**config.mk**
```make
export PLATFORM = asap7
export DESIGN_NAME = mips_cpu_bus_bridge_flat
export DESIGN_NICKNAME = d
export VERILOG_FILES = /design/src/rtl/mips_cpu_bus_bridge_if.sv /design/src/rtl/mips_cpu_bus_bridge.sv /design/src/flat_wrapper.sv
export SDC_FILE = /design/constraint.sdc
export NUM_CORES = 1
export LEC_CHECK = 0
export BUFFER_PORTS_ARGS = -buffer_cell BUFx2_ASAP7_75t_R
export CAP_MARGIN = 30
export CORE_MARGIN = 3
export CORE_UTILIZATION = 40
export CORNER = BC
export DETAILED_ROUTE_END_ITERATION = 10
export PLACE_DENSITY = 0.8
export SYNTH_ARGS = -nofsm -noshare
export SYNTH_HDL_FRONTEND = slang
export SYNTH_SLANG_ARGS = --single-unit
```
**constraint.sdc**
```tcl
# times in ps, capacitances in fF
create_clock -name clk -period 190 [get_ports clk]
set_input_delay 19 -clock clk [delete_from_list [all_inputs] [get_ports clk]]
set_output_delay 19 -clock clk [all_outputs]
set_load 5 [all_outputs]
```
**src/rtl/mips_cpu_bus_bridge_if.sv**
```systemverilog
// Shared Avalon-style memory-mapped bus between the core bridge and memory.
// The master drives the request side; the slave answers with waitrequest/readdata.
interface mips_cpu_bus_bridge_if;
   logic [31:0] address;
   logic        read;
   logic        write;
   logic [31:0] writedata;
   logic [3:0]  byteenable;
   logic        waitrequest;
   logic [31:0] readdata;

   modport master (
      output address, read, write, writedata, byteenable,
      input  waitrequest, readdata
   );

   modport slave (
      input  address, read, write, writedata, byteenable,
      output waitrequest, readdata
   );
endinterface

```
**src/rtl/mips_cpu_bus_bridge.sv**
```systemverilog
// Bridge between the Harvard core's instruction/data ports and one shared
// memory bus. Each instruction is sequenced as FETCH -> DATA -> COMMIT, and
// the core is clocked forward by a single core_clk_enable pulse in COMMIT,
// so bus wait states never reach the core.
module mips_cpu_bus_bridge #(
   parameter int unsigned STALL_LIMIT = 0
) (
   input  logic                         clk,
   input  logic                         reset,
   input  logic                         core_active,
   input  logic [31:0]                  core_instr_address,
   output logic [31:0]                  core_instr_readdata,
   input  logic [31:0]                  core_data_address,
   input  logic                         core_data_read,
   input  logic                         core_data_write,
   input  logic [31:0]                  core_data_writedata,
   output logic [31:0]                  core_data_readdata,
   output logic                         core_clk_enable,
   mips_cpu_bus_bridge_if.master        bus,
   output logic                         active,
   output logic                         bus_error
);

   typedef enum logic [2:0] {
      IDLE   = 3'd0,
      FETCH  = 3'd1,
      DATA   = 3'd2,
      COMMIT = 3'd3,
      HALT   = 3'd4
   } state_t;

   state_t      state_r;
   state_t      state_next_s;
   logic [31:0] instr_r;
   logic [31:0] load_r;
   logic [31:0] stall_cnt_r;
   logic [31:0] stall_cnt_next_s;
   logic [32:0] stall_cnt_inc_s;
   logic        bus_error_r;

   logic        req_rd_s;
   logic        req_wr_s;
   logic        req_s;
   logic [31:0] addr_s;
   logic        timeout_s;
   logic        ir_load_s;
   logic        lr_load_s;
   logic        err_set_s;

   // Bus addresses are always word aligned; the byte offset is dropped.
   function automatic logic [31:0] word_align(input logic [31:0] a);
      return a & 32'hFFFF_FFFC;
   endfunction

   // Request decode: purely from the state register and the (frozen) core
   // outputs, so requests hold steady across wait states and vanish the
   // cycle after reset returns the machine to IDLE.
   always_comb begin
      req_rd_s = 1'b0;
      req_wr_s = 1'b0;
      addr_s   = 32'h0000_0000;
      case (state_r)
         FETCH: begin
            req_rd_s = 1'b1;
            addr_s   = word_align(core_instr_address);
         end
         DATA: begin
            if (core_data_write) begin
               // A store wins when the core raises both strobes.
               req_wr_s = 1'b1;
               addr_s   = word_align(core_data_address);
            end else if (core_data_read) begin
               req_rd_s = 1'b1;
               addr_s   = word_align(core_data_address);
            end else begin
               addr_s   = 32'h0000_0000;
            end
         end
         default: begin
            req_rd_s = 1'b0;
            req_wr_s = 1'b0;
         end
      endcase
   end

   assign req_s = req_rd_s | req_wr_s;

   // Stall watchdog: counts wait cycles of the current transfer, saturating,
   // and flags a timeout on the wait cycle that reaches STALL_LIMIT.
   always_comb begin
      stall_cnt_inc_s  = {1'b0, stall_cnt_r} + 33'd1;
      stall_cnt_next_s = 32'h0000_0000;
      timeout_s        = 1'b0;
      if (req_s && bus.waitrequest) begin
         if (stall_cnt_r != 32'hFFFF_FFFF) begin
            stall_cnt_next_s = stall_cnt_inc_s[31:0];
         end else begin
            stall_cnt_next_s = stall_cnt_r;
         end
         if ((STALL_LIMIT != 32'd0) && (stall_cnt_inc_s >= 33'(STALL_LIMIT))) begin
            timeout_s = 1'b1;
         end else begin
            timeout_s = 1'b0;
         end
      end else begin
         stall_cnt_next_s = 32'h0000_0000;
         timeout_s        = 1'b0;
      end
   end

   // Next-state logic plus the capture strobes for the two latched words.
   always_comb begin
      state_next_s = state_r;
      ir_load_s    = 1'b0;
      lr_load_s    = 1'b0;
      err_set_s    = 1'b0;
      case (state_r)
         IDLE: begin
            state_next_s = FETCH;
         end
         FETCH: begin
            if (timeout_s) begin
               err_set_s    = 1'b1;
               state_next_s = HALT;
            end else if (!bus.waitrequest) begin
               ir_load_s    = 1'b1;
               state_next_s = DATA;
            end else begin
               state_next_s = FETCH;
            end
         end
         DATA: begin
            if (!req_s) begin
               // Core decoded a non-memory instruction: evaluate-only cycle.
               state_next_s = COMMIT;
            end else if (timeout_s) begin
               err_set_s    = 1'b1;
               state_next_s = HALT;
            end else if (!bus.waitrequest) begin
               lr_load_s    = req_rd_s;
               state_next_s = COMMIT;
            end else begin
               state_next_s = DATA;
            end
         end
         COMMIT: begin
            if (core_active) begin
               state_next_s = FETCH;
            end else begin
               state_next_s = HALT;
            end
         end
         HALT: begin
            state_next_s = HALT;
         end
         default: begin
            state_next_s = IDLE;
         end
      endcase
   end

   // State, latched instruction/load words, stall counter and sticky error.
   always_ff @(posedge clk) begin
      if (reset) begin
         state_r     <= IDLE;
         instr_r     <= 32'h0000_0000;
         load_r      <= 32'h0000_0000;
         stall_cnt_r <= 32'h0000_0000;
         bus_error_r <= 1'b0;
      end else begin
         state_r     <= state_next_s;
         stall_cnt_r <= stall_cnt_next_s;
         if (ir_load_s) begin
            instr_r <= bus.readdata;
         end
         if (lr_load_s) begin
            load_r <= bus.readdata;
         end
         if (err_set_s) begin
            bus_error_r <= 1'b1;
         end
      end
   end

   assign bus.read            = req_rd_s;
   assign bus.write           = req_wr_s;
   assign bus.address         = addr_s;
   assign bus.writedata       = core_data_writedata;
   assign bus.byteenable      = 4'hF;
   assign core_instr_readdata = instr_r;
   assign core_data_readdata  = load_r;
   assign core_clk_enable     = (state_r == COMMIT);
   assign active              = (state_r != HALT);
   assign bus_error           = bus_error_r;

endmodule

```
**src/flat_wrapper.sv**
```systemverilog
// flat-port wrapper written by rule: the top's interface ports become plain ports
module mips_cpu_bus_bridge_flat 
#(
   parameter int unsigned STALL_LIMIT = 0
)
  (clk, reset, core_active, core_instr_address, core_instr_readdata, core_data_address, core_data_read, core_data_write, core_data_writedata, core_data_readdata, core_clk_enable, active, bus_error, bus_address, bus_read, bus_write, bus_writedata, bus_byteenable, bus_waitrequest, bus_readdata);
  mips_cpu_bus_bridge_if bus_i ();
  input  logic clk;
  input  logic reset;
  input  logic core_active;
  input  logic [31:0] core_instr_address;
  output logic [31:0] core_instr_readdata;
  input  logic [31:0] core_data_address;
  input  logic core_data_read;
  input  logic core_data_write;
  input  logic [31:0] core_data_writedata;
  output logic [31:0] core_data_readdata;
  output logic core_clk_enable;
  output logic active;
  output logic bus_error;
  output wire logic [$bits(bus_i.address)-1:0] bus_address;
  output wire logic [$bits(bus_i.read)-1:0] bus_read;
  output wire logic [$bits(bus_i.write)-1:0] bus_write;
  output wire logic [$bits(bus_i.writedata)-1:0] bus_writedata;
  output wire logic [$bits(bus_i.byteenable)-1:0] bus_byteenable;
  input wire logic [$bits(bus_i.waitrequest)-1:0] bus_waitrequest;
  input wire logic [$bits(bus_i.readdata)-1:0] bus_readdata;
  assign bus_address = bus_i.address;
  assign bus_read = bus_i.read;
  assign bus_write = bus_i.write;
  assign bus_writedata = bus_i.writedata;
  assign bus_byteenable = bus_i.byteenable;
  assign bus_i.waitrequest = bus_waitrequest;
  assign bus_i.readdata = bus_readdata;
  mips_cpu_bus_bridge #(.STALL_LIMIT(STALL_LIMIT)) u_core (.clk(clk), .reset(reset), .core_active(core_active), .core_instr_address(core_instr_address), .core_instr_readdata(core_instr_readdata), .core_data_address(core_data_address), .core_data_read(core_data_read), .core_data_write(core_data_write), .core_data_writedata(core_data_writedata), .core_data_readdata(core_data_readdata), .core_clk_enable(core_clk_enable), .bus(bus_i), .active(active), .bus_error(bus_error));
endmodule
```
Yosys cells after proc, flatten, opt, wreduce, memory -nomap -nowiden. Index checks and enable logic that the tools add are counted.

Bits in registers: 67. Bits of input ports: 134.

Eq/ne operators: 5. Mux-type cells: 18. Bitwise gates (word level): 1. Reduce and logical (&&, ||, !) cells: 1.

Operators with widths (number): two-way mux 32 bit (2); case mux 32 bit (2 select lines) (1); case mux 3 bit (5 select lines) (1); two-way mux 1 bit (10); == test 3 x 2 -> 1 bit, second input constant (2); two-way mux 3 bit (2); == test 3 x 1 -> 1 bit, second input constant (1); == test 3 bit, second input constant (1); logical NOT 3 bit (1); inequality test 3 bit, second input constant (1); two-way mux 2 bit (1); case mux 1 bit (2 select lines) (1); bitwise OR 1 bit (1).

Depth between registers and ports, before layout. Gate-level depths: netlist of run 1.

Depth in word-level cells: 6. Depth in mapped cells: 7. Depth with buffers taken out: 4.

Worst setup path before layout of run 1. No wires, ideal clock.

Path kind: register to output. Start: register u_core.state_r[1]. End: output port bus_address[10]. Arrival time: 163.1 ps. Required time: 171.0 ps. Path slack: 7.9 ps. Cell stages (with the launch flop): 6. Buffers on the path: 1. Cells stage by stage: DFFHQNx1 > INVx1 > AND2x2 > OA211x2 > BUFx2 > AO22x1.

Longest elaborated chain between the ends: 2. Elaborated cells between the ends (all ways): 3. Classes of those cells: eq/ne: 2; mux: 1.

Ends and longest elaborated chain: start, declared (line mips_cpu_bus_bridge.sv:32) `state_t state_r;`; start signal, assigned (line mips_cpu_bus_bridge.sv:171) `state_r <= state_next_s;`; == test 3 x 2 -> 1 bit or == test 3 x 1 -> 1 bit (tied branches) (line mips_cpu_bus_bridge.sv:62) `case (state_r)`; case mux 32 bit (2 select lines) * (line mips_cpu_bus_bridge.sv:62); end, declared (line flat_wrapper.sv:21) `output wire logic [$bits(bus_i.address)-1:0] bus_address;`.

Every way passes the cells marked *; elsewhere a longest branch is shown, timed or not.

Final worst setup path of run 1.
Start: register u_core.state_r[1]. End: output port bus_address[2].

Same word-level chain as after synthesis.

==> results of run 1 <==
## worst max-delay path, cell delays in order (launching register included)
cell and delay, ps:
DFFHQNx1 43, INVx1 12, AND2x4 17, OA211x2 35, AO22x1 24, BUFx3 17
## state kept, by name (all words and copies together), names as in the netlist
register                    count
u_core.core_instr_readdata     32
u_core.core_data_readdata      32
u_core.state_r                  3
## cell usage after synthesis, drive strengths merged
cell / n
AND3: 7
INV: 72
AO21: 1
DFFHQN: 67
AOI21: 1
NAND2: 64
TIELO: 1
OA21: 2
OR4: 2
OR5: 1
NOR2: 1
TIEHI: 1
AND2: 3
AO22: 30
OR3: 1
AO221: 1
BUF: 67
OA211: 65
## what timing repair did
action,4_1_cts,5_1_grt
gates resized for setup,103,57
hold buffers,35,0
cloned,6,8
setup buffers,7,12
endpoints found under the hold margin,64,0
pin swaps,30,23
setup endpoints to repair,33,89
## cell families (layout without fill, tap and decap cells)
family	count (synthesis)	count (layout)	share of synthesized area [%]
flops	67	67	40.99
compound gates	100	103	25.33
simple gates	79	79	14.62
other cells	2	7	0.1835
buf+inv	139	364	18.87
## area by class of cell
| cell class | count | share of cell area [%] |
|---|---|---|
| Timing Repair Buffer | 276 | 34.20 |
| Inverter | 72 | 4.398 |
| Multi-Input combinational cell | 182 | 27.84 |
| Clock inverter | 1 | 0.1406 |
| Tap cell | 78 | 3.133 |
| Sequential cell | 67 | 26.93 |
| Tie cell | 7 | 0.4218 |
| Clock buffer | 15 | 2.932 |
## through the flow
stage	hold slack, ps	setup TNS (ps)
final	3.935	-1136
after global routing	0.3925	-1569
after CTS	3.229	-736.9
after detailed placement	27.15	0
after global placement	27.18	0
after floorplan	13.73	0
## cell usage in the layout (no fill, tap or decap), drive strengths merged
cell,n
INV,73
OR4,2
OA211,68
DFFHQN,67
AO21,1
OA21,2
AO221,1
AO22,30
AND3,7
AOI21,1
OR5,1
NAND2,64
BUF,291
NOR2,1
AND2,3
TIEHI,4
OR3,1
TIELO,3
## power breakdown
| group | internal (mW) | leakage [nW] | total, mW | switching, mW |
|---|---|---|---|---|
| Combinational | 0.213 | 38.9 | 0.412 | 0.199 |
| Sequential | 0.565 | 11.0 | 0.583 | 0.0179 |
| Clock | 0.289 | 1.90 | 0.491 | 0.201 |
## worst paths after layout
| kind | startpoint | end | slack, ps | cells past startpoint |
|---|---|---|---|---|
| max | u_core.state_r[1] | bus_address[2] | -26 | 5 |
| min | bus_readdata[26] | u_core.core_data_readdata[26] | 4 | 3 |
| max reg2reg | u_core.state_r[0] | u_core.core_instr_readdata[20] | -16 | 8 |
| min reg2reg | u_core.core_instr_readdata[24] | u_core.core_instr_readdata[24] | 55 | 2 |
## layer usage
metal / vias up / wire [µm]
M7: - / 0
M2: 2207 / 582
M5: 6 / 205
M6: 0 / 1
M3: 338 / 734
M4: 157 / 320
M1: 1693 / -
==> reports/metrics.cfg, run 1 <==
[status]
status = complete, but fails checks
violations = setup timing

[sta]
period_share_pct = 113.6
fin_ws_ps = -25.77
rsz0062_at_grt = true
fmax_ghz = 4.634
finalHoldViolCount = 0
tightest_slew_ps = 59.76
maxSlewViolCount = 0
setup_violations = 86
finClkSkew_ps = 1.541
layout_min_cycle_time_ps = 215.8
slew_headroom_pct = 81.33

[power_and_ir_drop]
p_per_area_nw_per_um2 = 20470
ir_drop_uv = 8810
power_mw = 1.486
p_leak_nw = 51.85

[final_layout]
drive_gt1_share_pct = 64.19
multi_input_area_um2 = 20.21
final_area_um2 = 72.59
area_growth_pct = 52.31
ff_latch_area_um2 = 19.55
diodes = 0
nNetsFinal = 749
instances_no_fill = 698
final_core_util_pct = 63.52
nFillCells = 578

[cts]
h-tree-depth = 3
cts.sinks = 67
cts-root-buf = BUFx4
clk_latency_ps = 45
clkTransAtPathRegs_ps = 18
cts_buffer_depth = 2
numCtsBuffers = 9
tritoncts = done

[route]
drcViolationCount = 0
postRouteAntennaNets = 0
wl_um = 1844
wl_per_cell_um = 2.642
post_drt_via_cell_ratio = 6.305
drt_iter0_markers = 79
vias = 4401
drtPass1Iterations = 3

[logic_synthesis]
ys_ff_latch = 67
synth_area_leaders = DFFHQNx1, OA211x2, NAND2x1, BUFx2, AO22x1
synth.distinct_cells = 22
synth_area_leader_cell = DFFHQNx1
netlist_area_um2 = 47.66
synth_area_per_cell_um2 = 0.1232
synth_top_area_share_pct = 40.99
synth_warnings = 1
seq_area_frac_synth_pct = 40.99
synth_cells = 387

[global_routing]
grt_use_m2_pct = 12.57
grt_pass1_wl_um = 2434
grt_max_degree = 37
m4_usage_pct = 5.396
grt_usage_pct = 6.944
grt-ovfl-total = 0
m3_usage_pct = 11.57
top_usage_layer = M2
grt_pass1_vias = 4194

[worst_hold_path]
hp-class = in -> reg

[critical_path]
worst_ep_arrival_time_ps = 197
worstPathRequired_ps = 171
start_kind = register
crit_path_end_kind = primary output
worst-setup-path-type = reg -> out
cp_max_fo = 8

[placed_design]
portBuffers = 195
gp_congestion = 0.5297
dp_worst_setup_slack_ps = 8.782
dpl_cell_area_um2 = 60.42
hpwl_um = 1343
place_inst = 616

[floorplan]
start_util_pct = 41.70
core_um2 = 114.3
die_y_um = 16.92
die_x_um = 16.92
pin_count = 271
die_area_um2 = 286.1
fp-row-count = 39

[run]
drv_cap = 0

Note: power is estimated with default switching activity, not from simulation.
==> run 2, diff against run 1 <==
--- a/config.mk
+++ b/config.mk
@@ -5,13 +5,14 @@
 export SDC_FILE = /design/constraint.sdc
 export NUM_CORES = 1
 export LEC_CHECK = 0
+export ABC_AREA = 1
 export BUFFER_PORTS_ARGS = -buffer_cell BUFx2_ASAP7_75t_R
 export CAP_MARGIN = 30
 export CORE_MARGIN = 3
 export CORE_UTILIZATION = 40
 export CORNER = BC
 export DETAILED_ROUTE_END_ITERATION = 10
-export PLACE_DENSITY = 0.8
+export PLACE_DENSITY = 0.77
 export SYNTH_ARGS = -nofsm -noshare
 export SYNTH_HDL_FRONTEND = slang
 export SYNTH_SLANG_ARGS = --single-unit
==> constraint.sdc (replaced) <==
# times in ps, capacitances in fF
create_clock -name clk -period 190 [get_ports clk]
set_input_delay 19 -clock clk [delete_from_list [all_inputs] [get_ports clk]]
set_output_delay 19 -clock clk [all_outputs]
set_load 2 [all_outputs]
==> run 2 against run 1 <==
Against the previous run:
- the flow still finishes with violations (setup timing)
- synthesized area is 21% higher
- synthesized cell count is 12% higher
- die area is 13% higher
- register-to-register slack better by 5 ps
- global-route usage is 0.17 points higher
- critical endpoint is now bus_address[25]
- largest cell class is now multi-input combinational cells
==> reports/metrics.cfg, run 2 <==
[logic_synthesis]
synth_cells = 433  ; +12%
synth.distinct_cells = 29  ; +32%
synth_ff_type = DFFHQNx1
synth_top_area_share_pct = 33.92  ; -7.1 points
synth_area_leader_cell = DFFHQNx1
seq_area_frac_synth_pct = 33.92  ; -7.1 points
netlist_top_cells_count = INVx1, DFFHQNx1, BUFx2
synth_area_leaders = DFFHQNx1, AOI211x1, NAND3x1, AOI21x1, BUFx2
synthMostInstantiatedCell = INVx1
synth_warnings = 1  ; unchanged
synthArstFlopShare_pct = 0  ; unchanged
synth_area_per_cell_um2 = 0.1330  ; +8.0%
ys_ff_latch = 67  ; unchanged
netlist_area_um2 = 57.61  ; +21%

[route]
drcViolationCount = 0  ; unchanged
drtPass1Iterations = 4  ; +1
postRouteAntennaNets = 0  ; unchanged
drt_iter0_markers = 132  ; +67%
wl_um = 2029  ; +10%
vias = 4863  ; +10%
wl_per_cell_um = 2.702  ; +2.3%
post_drt_via_cell_ratio = 6.475  ; +2.7%

[final_layout]
multi_input_area_um2 = 29.34  ; +45%
final_core_util_pct = 59.30  ; -4.2 points
area_growth_pct = 42.62
nFillCells = 653  ; +13%
nNetsFinal = 795  ; +6.1%
layout_commonest_cell = BUFx2
drive_gt1_share_pct = 50.23  ; -14 points
ff_latch_area_um2 = 19.57  ; about the same
diodes = 0  ; unchanged
mostFrequentLayoutCells = BUFx2, INVx1, DFFHQNx1

[sta]
slew_headroom_pct = 78.04  ; -3.3 points
fmax_ghz = 4.702  ; +1.4%
tns_ps = -777.2  ; +358.6 ps
tightest_slew_ps = 70.27  ; +10.51 ps
layout_min_cycle_time_ps = 212.7  ; -3.077 ps
finalHoldViolCount = 0  ; unchanged
fin_ws_ps = -22.70  ; +3.077 ps
setup_violations = 60  ; -30%
maxSlewViolCount = 0  ; unchanged
period_share_pct = 111.9  ; -1.6 points
rsz0062_at_grt = true
hold_slack_ps = 1.701  ; -2.234 ps
finClkSkew_ps = 2.442  ; +0.9010 ps

[global_routing]
grt-ovfl-total = 0  ; unchanged
grt_max_degree = 33  ; -11%
grt_pass1_vias = 4700  ; +12%
grt_pass1_wl_um = 2823  ; +16%
grt_usage_pct = 7.112  ; +0.17 points

[power_and_ir_drop]
ir_drop_uv = 6222  ; -29%
p_seq_share_pct = 38.9  ; -0.3 points
p_leak_nw = 52.19  ; +0.64%
p_int_mw = 1.049  ; -1.8%
pwr-share-comb_pct = 32.4  ; +4.6 points
swShare_pct = 31.23  ; +3.1 points
p_per_area_nw_per_um2 = 18570  ; -9.3%
switchingPower_mw = 0.4764  ; +14%
p_clk_share_pct = 28.7  ; -4.3 points

[floorplan]
die_y_um = 18  ; +6.4%
pin_count = 271  ; unchanged
die_area_um2 = 324.0  ; +13%
fp-row-count = 43  ; +10%
die_x_um = 18  ; +6.4%
start_util_pct = 41.58  ; -0.13 points
core_um2 = 138.6  ; +21%

[critical_path]
path_buf_inv = 3  ; +1
worst_ep_arrival_time_ps = 194  ; -3 ps
worst-setup-path-type = reg -> out
crit_path_end_kind = primary output
worstPathRequired_ps = 171  ; about the same
cp_max_fo = 16  ; +8
ff2ff_path_depth = 11  ; +3
start_kind = register
path_cells = INVx3 > NOR3x2 > BUFx6f > AO32x1 > BUFx3
r2r_end = u_core.core_data_readdata[6]
worst-path-stages = 5  ; unchanged
slowest_delay_ps = 50  ; +7 ps
crit_start = u_core.state_r[0]
timing.rr.start = u_core.state_r[1]
slowest_stage = DFFHQNx2
crit_family = buffers and inverters
regToRegSetupSlack_ps = -11  ; +5 ps

[cts]
tritoncts = done
clk_latency_ps = 46  ; about the same
cts_buffer_depth = 2  ; unchanged
h-tree-depth = 3  ; unchanged
clkTransAtPathRegs_ps = 16  ; -2 ps
cts.sinks = 67  ; unchanged
numCtsBuffers = 9  ; unchanged
cts-root-buf = BUFx4

[status]
status = complete, but fails checks
violations = setup timing

[worst_hold_path]
hold_end = u_core.core_instr_readdata[23]
worstHoldPathCells = 4  ; +1
hp-class = in -> reg
min_from = bus_readdata[23]

[placed_design]
gp_congestion = 0.5900  ; +11%
hpwl_um = 1553  ; +16%
portBuffers = 195  ; unchanged

[run]
drv_cap = 0  ; unchanged

run 2: changes by cell type in the layout (fill, tap and decap cells not counted), moves of 13 or more:
cell / before / now
OA211x2: 68 / 0
NAND2x1: 59 / 3
AOI21x1: 1 / 36
OAI21x1: 0 / 33
NOR2x1: 1 / 33
AOI211x1: 0 / 31
AO32x1: 0 / 30
AO22x2: 22 / 0
NAND3x1: 0 / 19
BUFx6f: 45 / 27
NAND3x2: 0 / 15
BUFx2: 199 / 212
BUFx3: 28 / 41
run 2: logic make-up after synthesis:
group / after synthesis / synth area share, %
other cells: 2 / 0.1519
compound gates: 135 / 30.35
flops: 67 / 33.92
simple gates: 78 / 16.86
buf+inv: 151 / 18.73
run 2: final cells by class:
class	count	area share [%]
Tap cell	86	3.052
Timing Repair Buffer	286	30.01
Sequential cell	67	23.82
Inverter	74	4.206
Clock buffer	15	2.343
Timing Repair inverter	3	0.4969
Multi-Input combinational cell	213	35.71
Tie cell	7	0.3727
run 2: tightest hold or removal path: cells and delay by family:
family | cells | cell delay, ps
buf+inv | 2 | 25
simple gates | 1 | 8
compound gates | 1 | 8
run 2: power by group through the flow:
stage | combinational, mW | clock, mW | sequential (mW)
floorplan | 0.276 | 0 | 0.610
global placement | 0.383 | 0 | 0.612
detailed placement | 0.387 | 0 | 0.613
CTS | 0.448 | 0.444 | 0.593
global route | 0.518 | 0.460 | 0.594
finish | 0.494 | 0.438 | 0.593
run 2: metrics by stage:
step / setup WS, ps / power (mW) / cell area [µm²] / instances
floorplan: 10.86 / 0.8861 / 57.82 / 438
global placement: 5.558 / 0.9949 / 69.65 / 663
detailed placement: 2.041 / 0.9996 / 69.65 / 663
CTS: -21.83 / 1.486 / 76.91 / 729
global route: -28.14 / 1.571 / 82.16 / 751
finish: -22.70 / 1.525 / 82.16 / 751
run 2: worst max-delay path by stage:
stage                                     to
6_report                     bus_address[25]
5_1_grt                      bus_address[23]
4_1_cts                      bus_address[13]
3_5_place_dp   u_core.core_data_readdata[16]
3_3_place_gp   u_core.core_data_readdata[19]
2_1_floorplan   u_core.core_data_readdata[0]
run 2: what timing repair did:
action | CTS | global route
hold buffers | 36 | 6
setup buffers | 13 | 10
gates resized for setup | 43 | 60
gates cloned | 2 | 7
pin swaps | 29 | 24
setup endpoints to repair | 32 | 75
hold endpoints to repair | 66 | 6
run 2: metal layers:
metal | global-route usage [%] | routed length (µm)
M2 | 11.78 | 612
M3 | 11.94 | 813
M4 | 8.782 | 468
M5 | 3.142 | 134
M6 | 0.05593 | 0
M7 | 0 | 0
